<file path="config.mk">
export PLATFORM = asap7
export DESIGN_NAME = recon_shift_add
export DESIGN_NICKNAME = d
export VERILOG_FILES = /design/src/rtl/div_check_pkg.sv /design/src/rtl/recon_shift_add.sv
export SDC_FILE = /design/constraint.sdc
export NUM_CORES = 1
export LEC_CHECK = 0
export ABC_AREA = 1
export CAP_MARGIN = 30
export CORE_AREA = 2 2 11.4 14
export CORNER = TC
export CTS_BUF_LIST = BUFx4_ASAP7_75t_R BUFx8_ASAP7_75t_R
export DETAILED_ROUTE_END_ITERATION = 6
export DIE_AREA = 0 0 13.4 16
export DONT_BUFFER_PORTS = 1
export GPL_ROUTABILITY_DRIVEN = 0
export HOLD_SLACK_MARGIN = 3.0
export PLACE_DENSITY = 0.76
export SYNTH_ARGS = -nofsm -noshare
export SYNTH_HDL_FRONTEND = slang
export SYNTH_SLANG_ARGS = --single-unit
</file>
<file path="constraint.sdc">
# times in ps, capacitances in fF
create_clock -name clk -period 320 [get_ports clk]
set_input_delay 16 -clock clk [delete_from_list [all_inputs] [get_ports clk]]
set_output_delay 16 -clock clk [all_outputs]
set_load 2 [all_outputs]
</file>
<file path="src/rtl/div_check_pkg.sv">
// Shared definitions for the divider inverse checker.
// Contents: default operand widths, the checker FSM state type and the
// number of shift-add steps needed to multiply by an 8-bit quotient.
package div_check_pkg;

    localparam int N_W_DEF   = 16;
    localparam int D_W_DEF   = 8;
    localparam int MUL_STEPS = 8;
    localparam int IDX_W     = $clog2(MUL_STEPS);

    typedef enum logic [1:0] {
        IDLE = 2'd0,
        MUL  = 2'd1,
        CMP  = 2'd2,
        DONE = 2'd3
    } state_t;

endpackage

</file>
<file path="src/rtl/recon_shift_add.sv">
// Sequential shift-add multiplier that rebuilds q*d + r.
// Ports:
//   clk, rst      clock and asynchronous active-high reset
//   load_i        capture q/d, seed the accumulator with r, restart the step index
//   step_i        perform one partial-product step (bit idx of q)
//   q_i, d_i, r_i quotient, divisor and remainder operands
//   acc_o         running accumulator (final value after MUL_STEPS steps)
//   last_step_o   high while the step index points at the final quotient bit
module recon_shift_add
    import div_check_pkg::*;
#(
    parameter int N_W = N_W_DEF,
    parameter int D_W = D_W_DEF
) (
    input  logic           clk,
    input  logic           rst,
    input  logic           load_i,
    input  logic           step_i,
    input  logic [D_W-1:0] q_i,
    input  logic [D_W-1:0] d_i,
    input  logic [D_W-1:0] r_i,
    output logic [N_W-1:0] acc_o,
    output logic           last_step_o
);

    logic [IDX_W-1:0] idx_q;
    logic [D_W-1:0]   q_q;
    logic [D_W-1:0]   d_q;
    logic [N_W-1:0]   acc_q;

    // Step index is control: it decides when the multiply is finished.
    always_ff @(posedge clk or posedge rst) begin
        if (rst) begin
            idx_q <= '0;
        end else if (load_i) begin
            idx_q <= '0;
        end else if (step_i) begin
            idx_q <= idx_q + 1'b1;
        end
    end

    // Operand and accumulator datapath; a discarded sample is simply reloaded.
    always_ff @(posedge clk) begin
        if (load_i) begin
            q_q   <= q_i;
            d_q   <= d_i;
            acc_q <= N_W'(r_i);
        end else if (step_i && q_q[idx_q]) begin
            acc_q <= acc_q + (N_W'(d_q) << idx_q);
        end
    end

    assign acc_o       = acc_q;
    assign last_step_o = (idx_q == IDX_W'(MUL_STEPS - 1));

endmodule

</file>
==> results_dict.tcl, run 1 <==
set metrics [dict create \
    cp-end-kind "register" \
    firstDrtPassIters 4 \
    skew_ps 3.79 \
    syn_inst 529 \
    cts_buffers 5 \
    clock_latency_ps 59 \
    antenna_left 0 \
    routed_via_density 6.52 \
    powerDensity_nw_per_um2 7530 \
    first_global_vias 5000 \
    rsz0062_at_grt "yes" \
    cts_sinks 35 \
    synth_largest_area_cell "DFFHQNx1" \
    crit_required_ps 367 \
    period_minus_slack_ps 373 \
    slowest_delay_ps 74 \
    use_m3_pct 19.3 \
    p_switching_mw 0.252 \
    yosys_warnings 1 \
    ir_drop_mv 5.04 \
    grt_pass1_wl_microns 2390 \
    fin_crit_sh_pct 116 \
    port_buffers 0 \
    core_area_sq_um 108 \
    place_ws_ps -53.2 \
    fmax_mhz 2680 \
    syn2layout_area_growth_pct 30.0 \
    die_area_sq_um 214 \
    drt_iter0_markers 86 \
    fin_nets 727 \
    hp-class "in2reg" \
    worst-path-max-fanout 8 \
    synth_area_leaders "DFFHQNx1, OAI21x1, AOI21x1" \
    placedCellCount 686 \
    fin_ws_ps -52.6 \
    gr-total-overflow 0 \
    internal-power_mw 0.328 \
    routedWlPerCell_microns 1.90 \
    ioPinCount 45 \
    slew_headroom_pct 34.6 \
    num_vias 5127 \
    syn_area_sq_um 59.2 \
    status "complete, but fails checks" \
    diodes 0 \
    die_h_microns 16 \
    switching_share_pct 43.4 \
    num_rows 43 \
    p_comb_share_pct 58.2 \
    maxCapViolCount 0 \
    path_cells "BUFx6f, BUFx4f, NOR2x2, OAI21x1, AOI21x1, AND2x2, INVx2, NAND2x1, OAI21x1, BUFx3, BUFx3, XOR2x2, AO221x1" \
    grtUsagem2_pct 17.0 \
    cts_tree "done" \
    grt_usage_pct 8.49 \
    grt_max_degree 46 \
    dp_hpwl_microns 1140 \
    synth_seq_cells 35 \
    worstMarginPinSlew_ps 209 \
    seqPwrFrac_pct 26.4 \
    ys_types 36 \
    failed_checks "setup timing" \
    synth_top_area_share_pct 15.8 \
    yosysSeqAreaShare_pct 17.7 \
    syn_avg_cell_area_sq_um 0.112 \
    drt-m2-wl_microns 473 \
    finalNonFillerCells 786 \
    critPathKind "reg2reg" \
    h-tree-depth 2 \
    fillers 495 \
    wl_m3_microns 823 \
    grt_busiest_layer "M3" \
    cts_root_buffer "BUFx4" \
    drive_above_1_share_pct 39.6 \
    power_frac_clock_pct 15.4 \
    start_util_pct 54.6 \
    slew_viol_final 0 \
    setup_viol 16 \
    p_leak_nw 72.9 \
    clkTransAtPathRegs_ps 27 \
    cp-start-kind "register" \
    die_w_microns 13.4 \
    cts.path.max_buffers 2 \
    wirelength_microns 1500 \
    hold_viol_final 0 \
    dr_wl_m4_microns 138 \
    use_m4_pct 1.90 \
    cpMaxStageDelayCell "DFFASRHQNx1" \
    drc 0 \
    power_mw 0.580 \
    worstPathArrival_ps 419 \
]
## final cells by class
type / instances / area, sq um / share of cell area, %
inverter: 67 / 3.27 / 4.24
timing repair inverter: 2 / 0.146 / 0.189
timing repair buffer: 190 / 17.0 / 22.0
clock buffer: 5 / 0.510 / 0.663
sequential: 35 / 10.5 / 13.6
tie: 3 / 0.131 / 0.170
tap: 86 / 2.51 / 3.26
clock inverter: 3 / 0.292 / 0.379
multi-input combinational: 395 / 42.7 / 55.5
## routing by layer
layer	up-vias	share of wire, %
M2	2733	32
M4	43	9.2
M3	291	55
M6	0	0
M5	0	4.0
M1	2060	-
M7	-	0
## synth_stat cells (all sizes together)
cell type / n
OR3: 2
OA21: 5
OR5: 1
DFFASRHQN: 3
XOR2: 13
OAI21: 78
AND2: 23
TIEHI: 1
AO221: 5
AND3: 7
AOI22: 3
OR2: 1
XNOR2: 1
AO21: 40
BUF: 31
AOI21: 74
NAND3: 6
NOR3: 2
AOI211: 1
DFFHQN: 32
INV: 67
NAND2: 62
NOR2: 71
## path summary, 6_finish.rpt
kind / start / cells after the start / endpoint / slack, ps
max: idx_q[0] / 13 / acc_o[4] / -53
min reg2reg: acc_o[15] / 2 / acc_o[15] / 72
max in group asynchronous: rst / 6 / idx_q[0] / 286
min in group asynchronous: rst / 6 / idx_q[2] / 17
min: d_i[3] / 4 / d_q[3] / 7
max reg2reg: idx_q[0] / 13 / acc_o[4] / -53
## through the flow
step	util (%)	area [sq um]	setup TNS, ps	hold slack, ps
after floorplan	-	59.4	-241	1.54
after global placement	63.1	68.4	-592	2.95
after detailed placement	63.1	68.4	-658	2.78
after CTS	70.6	76.6	-561	6.72
after global routing	71.0	77.0	-816	6.24
final	71.0	77.0	-646	7.08
## registers in the layout, summed over array words and instances, names as in the netlist
signal	flops
d_q	8
q_q	8
acc_o	16
idx_q	3
## kinds of logic (layout without fill, tap and decap cells)
| family | Yosys count | after routing | synth area share (%) |
|---|---|---|---|
| AOI/OAI and AO/OA | 206 | 206 | 39.0 |
| xor gates and xnor gates | 14 | 14 | 3.84 |
| buffers and inverters | 98 | 267 | 10.9 |
| DFF | 35 | 35 | 17.7 |
| other | 1 | 3 | 0.0738 |
| and+or+nand+nor | 175 | 175 | 28.6 |
## worst max-delay path: cells and delay by family (launching register included)
family                    cells  cell delay, ps
DFF                           1              74
buffers and inverters         5             109
and+or+nand+nor               3              54
AOI/OAI and AO/OA             4              87
xor gates and xnor gates      1              31
## cells in the final DEF, fill, tap and decap left out
cell type	instances
AND2x2	21
AND2x4	2
AND3x1	5
AND3x2	1
AND3x4	1
AO21x1	39
AO21x2	1
AO221x1	5
AOI211x1	1
AOI21x1	74
AOI22x1	3
BUFx2	77
BUFx3	87
BUFx4	5
BUFx4f	2
BUFx6f	24
DFFASRHQNx1	3
DFFHQNx1	32
INVx1	53
INVx2	12
INVx3	1
INVx4	4
INVx6	1
INVx8	1
NAND2x1	55
NAND2x2	7
NAND3x1	6
NOR2x1	59
NOR2x2	12
NOR3x1	2
OA21x2	5
OAI21x1	78
OR2x6	1
OR3x1	2
OR5x1	1
TIEHIx1	3
XNOR2x2	1
XOR2x1	2
XOR2x2	11
## power groups by stage
stage / sequential, mW / clock [mW] / combinational, mW
after floorplan: 0.156 / 0 / 0.238
after global placement: 0.157 / 0 / 0.295
after detailed placement: 0.157 / 0 / 0.298
after CTS: 0.153 / 0.0895 / 0.332
after global routing: 0.154 / 0.0939 / 0.353
final: 0.153 / 0.0893 / 0.337
## repair_timing
action	4_1_cts	5_1_grt
resized for setup	23	3
cloned	3	1
pin swaps	19	15
setup buffers	8	3
hold buffers	77	0
setup endpoints to repair	16	16
endpoints found under the hold margin	37	0
No activity file was read; power rests on OpenSTA's default activity.
==> run 2, diff against run 1 <==
--- a/config.mk
+++ b/config.mk
@@ -14,8 +14,9 @@
 export DIE_AREA = 0 0 13.4 16
 export DONT_BUFFER_PORTS = 1
 export GPL_ROUTABILITY_DRIVEN = 0
+export GPL_TIMING_DRIVEN = 0
 export HOLD_SLACK_MARGIN = 3.0
-export PLACE_DENSITY = 0.76
+export PLACE_DENSITY = 0.74
 export SYNTH_ARGS = -nofsm -noshare
 export SYNTH_HDL_FRONTEND = slang
 export SYNTH_SLANG_ARGS = --single-unit
==> constraint.sdc (replaced) <==
# times in ps, capacitances in fF
create_clock -name clk -period 430 [get_ports clk]
set_input_delay 21.5 -clock clk [delete_from_list [all_inputs] [get_ports clk]]
set_output_delay 21.5 -clock clk [all_outputs]
set_load 2 [all_outputs]
==> results_dict.tcl, run 2 (synthesized netlist as in run 1, its figures left out) <==
set metrics [dict create \
    die_area_sq_um 214 \
    maxCapViolCount 0 \
    cts_tree "done" \
    setup_viol 0 \
    seqPwrFrac_pct 29.2 \
    ctsResizeCount 0 \
    clkTransAtPathRegs_ps 26 \
    drive_above_1_share_pct 29.2 \
    num_rows 43 \
    drc 0 \
    fmax_mhz 2460 \
    p_switching_mw 0.176 \
    cts_setup_buffers 0 \
    cts.path.max_buffers 2 \
    period_minus_slack_ps 407 \
    drt_iter0_markers 53 \
    final_common_cell "BUFx2" \
    fillers 609 \
    worst-path-max-fanout 10 \
    ioPinCount 45 \
    start_util_pct 54.6 \
    power_frac_clock_pct 16.2 \
    layout_common_cells "BUFx2, OAI21x1, AOI21x1" \
    wirelength_microns 1440 \
    ir_drop_mv 2.94 \
    fin_ws_ps 22.7 \
    routedWlPerCell_microns 2.05 \
    crit_required_ps 486 \
    cp-start-kind "register" \
    p_leak_nw 56.5 \
    hold-worst-slack_ps 6.85 \
    status "finished, final reports clean" \
    hp-class "in2async" \
    grt_pass1_wl_microns 2290 \
    clock_latency_ps 58 \
    diodes 0 \
    hold_buffers 75 \
    cts_sinks 35 \
    dp_hpwl_microns 1140 \
    die_w_microns 13.4 \
    port_buffers 0 \
    fin_crit_sh_pct 94.7 \
    place_ws_ps 45.8 \
    h-tree-depth 2 \
    reg2regPathDepth 13 \
    grt_usage_pct 8.22 \
    rr_startpoint "idx_q[0]" \
    first_global_vias 4508 \
    fin_tns_setup_ps 0 \
    cp-end-kind "register" \
    p_comb_share_pct 54.6 \
    firstDrtPassIters 4 \
    switching_share_pct 45.2 \
    syn2layout_area_growth_pct 14.9 \
    core_area_sq_um 108 \
    gr-total-overflow 0 \
    rsz0062_at_grt "no" \
    cts_root_buffer "BUFx4" \
    worstMarginPinSlew_ps 74.9 \
    setup.worst_path.start "idx_q[0]" \
    routed_via_density 6.70 \
    antenna_left 0 \
    cts_buffers 5 \
    grt_max_degree 13 \
    finalNonFillerCells 700 \
    die_h_microns 16 \
    critPathKind "reg2reg" \
    num_vias 4691 \
    internal-power_mw 0.213 \
    powerDensity_nw_per_um2 5720 \
    slew_viol_final 0 \
    skew_ps 3.00 \
    largest_reg_flops 16 \
    placedCellCount 617 \
    worstPathArrival_ps 464 \
    slew_headroom_pct 76.6 \
    hold_viol_final 0 \
    power_mw 0.389 \
    fin_nets 641 \
]
[run 2: power by group through the flow]
stage               combinational, mW  sequential (mW)  clock [mW]
floorplan                       0.177            0.116           0
finish                          0.212            0.114      0.0631
CTS                             0.211            0.114      0.0631
global route                    0.222            0.114      0.0656
detailed placement              0.196            0.117           0
global placement                0.194            0.117           0
[run 2: cell type report]
| cell class | instances | area, sq um | area share (%) |
|---|---|---|---|
| sequential | 35 | 10.5 | 15.4 |
| inverter | 67 | 3.13 | 4.61 |
| buffer | 31 | 3.31 | 4.86 |
| clock buffer | 5 | 0.510 | 0.750 |
| clock inverter | 3 | 0.233 | 0.343 |
| tie | 3 | 0.131 | 0.193 |
| multi-input combinational | 395 | 42.3 | 62.1 |
| tap | 86 | 2.51 | 3.69 |
| timing repair buffer | 75 | 5.47 | 8.04 |
[run 2: critical path, cell delays in order (launching register included)]
cell,delay [ps]
DFFASRHQNx1,71
BUFx12f,27
BUFx12f,21
BUFx6f,26
AO21x1,23
AO21x1,21
AND3x1,16
OR2x2,36
AND2x2,33
BUFx2,41
AOI22x1,24
BUFx2,24
OAI21x1,10
BUFx2,21
[run 2: final timing paths]
path,end,slack [ps]
max,acc_o[5],23
min,idx_q[2],7
max reg2reg,acc_o[5],23
min reg2reg,acc_o[15],69
max in group asynchronous,idx_q[1],407
min in group clk,idx_q[1],12
[run 2: per-layer routing]
metal | track usage, % | wire, microns | vias up
M2 | 15.9 | 480 | 2502
M1 | - | - | 1889
M3 | 18.9 | 794 | 253
M6 | 0 | 0 | 0
M7 | 0 | 0 | -
M4 | 2.23 | 109 | 47
M5 | 2.14 | 51 | 0
[run 2: through the flow]
stage	area (sq um)	util (%)
after floorplan	59.3	-
after global placement	61.8	57.0
after detailed placement	61.8	57.0
after CTS	68.0	62.7
after global routing	68.0	62.7
final	68.0	62.7
==> run 3, diff against run 2 <==
--- a/config.mk
+++ b/config.mk
@@ -16,7 +16,7 @@
 export GPL_ROUTABILITY_DRIVEN = 0
 export GPL_TIMING_DRIVEN = 0
 export HOLD_SLACK_MARGIN = 3.0
-export PLACE_DENSITY = 0.74
+export PLACE_DENSITY = 0.76
 export SYNTH_ARGS = -nofsm -noshare
 export SYNTH_HDL_FRONTEND = slang
 export SYNTH_SLANG_ARGS = --single-unit
==> constraint.sdc (replaced) <==
# times in ps, capacitances in fF
create_clock -name clk -period 355 [get_ports clk]
set_input_delay 17.75 -clock clk [delete_from_list [all_inputs] [get_ports clk]]
set_output_delay 17.75 -clock clk [all_outputs]
set_load 2 [all_outputs]
==> results_dict.tcl, run 3 (synthesized netlist as in run 1, its figures left out) <==
set metrics [dict create \
    status "complete, but fails checks" \
    failed_checks "setup timing" \
    cpMaxStageDelayCell "DFFASRHQNx1" \
    layout_common_cells "BUFx2, OAI21x1, AOI21x1" \
    fin_nets 669 \
    rr_startpoint "idx_q[0]" \
    worst-path-max-fanout 5 \
    cts.path.max_buffers 2 \
    largest_reg_flops 16 \
    grt_usage_pct 8.32 \
    fin_crit_sh_pct 106 \
    die_area_sq_um 214 \
    cts_root_buffer "BUFx4" \
    critPathKind "reg2reg" \
    fin_ws_ps -22.1 \
    diodes 0 \
    placedCellCount 617 \
    cts_tree "done" \
    slew_headroom_pct 76.7 \
    cp-end-kind "register" \
    fillers 582 \
    cts_buffers 5 \
    firstDrtPassIters 4 \
    die_w_microns 13.4 \
    reg2regPathDepth 13 \
    antenna_left 0 \
    hp-class "in2reg" \
    ioPinCount 45 \
    gr-total-overflow 0 \
    final_common_cell "BUFx2" \
    reg2reg_slack_ps -22 \
    period_minus_slack_ps 377 \
    crit_buf_inv 3 \
    holdPathStages 4 \
    worstMarginPinSlew_ps 74.5 \
    h-tree-depth 2 \
    drc 0 \
    ir_drop_mv 3.45 \
    cp-start-kind "register" \
    num_vias 4859 \
    place_area_sq_um 61.8 \
    grt_max_degree 14 \
    rsz0062_at_grt "yes" \
    grt_pass1_wl_microns 2330 \
    final_area_sq_um 71.7 \
    slowest_delay_ps 64 \
    die_h_microns 16 \
    num_rows 43 \
    crit_top_cell "NOR2x1" \
    hold_viol_final 0 \
    wl_m3_microns 832 \
    start_util_pct 54.6 \
    worstPathArrival_ps 424 \
    top_layer "M5" \
    crit_required_ps 402 \
    dr_wl_m4_microns 118 \
    slew_viol_final 0 \
    drt_iter0_markers 63 \
    min_from "step_i" \
    drive_above_1_share_pct 34.7 \
    wirelength_microns 1490 \
    core_area_sq_um 108 \
    finalNonFillerCells 728 \
    skew_ps 3.70 \
    clkTransAtPathRegs_ps 28 \
    routedWlPerCell_microns 2.04 \
    routed_via_density 6.67 \
    dp_hpwl_microns 1120 \
    powerDensity_nw_per_um2 6970 \
    cp_top_family "simple AND/OR/NAND/NOR gates" \
    path_cells "BUFx12, BUFx4, OR3x1, AOI21x1, XOR2x1, AND2x4, INVx2, NOR2x1, NAND2x1, NOR2x1, NOR2x1, AND2x2, OAI21x1" \
    setup_viol 10 \
    syn2layout_area_growth_pct 21.0 \
    port_buffers 0 \
    clock_latency_ps 59 \
    worst_r2r_endpoint "acc_o[13]" \
    min_delay_worst_endpoint "idx_q[1]" \
    cts_sinks 35 \
    p_leak_nw 62.5 \
    fmax_mhz 2650 \
    drt-m2-wl_microns 493 \
    first_global_vias 4609 \
    maxCapViolCount 0 \
]
## run 3: cell types whose count changed in the layout (fill, tap and decap cells not counted), moves of 2 or more
cell / previous run / this run
NOR2x2: 9 / 16
INVx1: 59 / 54
BUFx6f: 4 / 7
BUFx4f: 2 / 5
INVx2: 7 / 11
INVx4: 3 / 1
NOR2x1: 62 / 55
NAND2x1: 57 / 54
BUFx3: 7 / 27
NAND2x2: 5 / 8
## run 3: routing by layer
layer | GRT usage [%] | vias up
M1 | - | 1945
M2 | 16.1 | 2635
M3 | 19.5 | 242
M4 | 2.16 | 37
M5 | 1.79 | 0
M6 | 0 | 0
M7 | 0 | -
## run 3: per-stage QoR
step	total power [mW]	setup slack, ps	hold WS (ps)	setup TNS [ps]	utilization [%]
global route	0.515	-31.6	6.56	-250	66.1
global placement	0.376	-25.4	4.12	-174	57.0
detailed placement	0.379	-28.8	4.42	-212	57.0
CTS	0.488	-14.7	6.23	-91.1	64.9
floorplan	0.355	3.93	3.29	0	-
finish	0.500	-22.1	7.89	-129	66.1
## run 3: how the worst max path moves through the flow
stage | start | to | slack, ps | depth (start not counted)
floorplan | idx_q[0] | acc_o[14] | 4 | 14
global placement | idx_q[0] | acc_o[14] | -25 | 14
detailed placement | idx_q[0] | acc_o[14] | -29 | 14
CTS | idx_q[0] | acc_o[14] | -15 | 15
global route | idx_q[0] | acc_o[14] | -32 | 14
finish | idx_q[0] | acc_o[13] | -22 | 13
## run 3: repair_timing
item | in CTS | in global routing
gates cloned | 1 | 2
hold buffers | 76 | 0
endpoints found under the hold margin | 30 | 0
pin swaps | 24 | 31
endpoints found under the setup margin | 13 | 13
setup buffers | 17 | 7
gates resized for setup | 13 | 13
## run 3: area by class of cell
type	count	area (sq um)	area share (%)
repair buffers	103	8.15	11.4
clock inverters	3	0.292	0.407
clock buffers	5	0.510	0.712
inverters	67	3.24	4.52
multi-input cells	395	42.9	59.8
well taps	86	2.51	3.50
plain buffers	31	3.50	4.88
flip-flops and latches	35	10.5	14.6
tie cells	3	0.131	0.183
## run 3: worst register-to-register path, stage by stage, from the launching register on
cell and delay (ps):
DFFASRHQNx1 64, BUFx12 33, BUFx4 36, OR3x1 40, AOI21x1 28, XOR2x1 36
AND2x4 27, INVx2 8, NOR2x1 12, NAND2x1 12, NOR2x1 13, NOR2x1 17
AND2x2 26, OAI21x1 13
## run 3: where the power goes
part	internal, mW	switching [mW]	leakage, nW
sequential	0.127	0.0111	7.73
combinational	0.117	0.162	53.8
clock	0.0306	0.0519	0.955
total	0.274	0.225	62.5
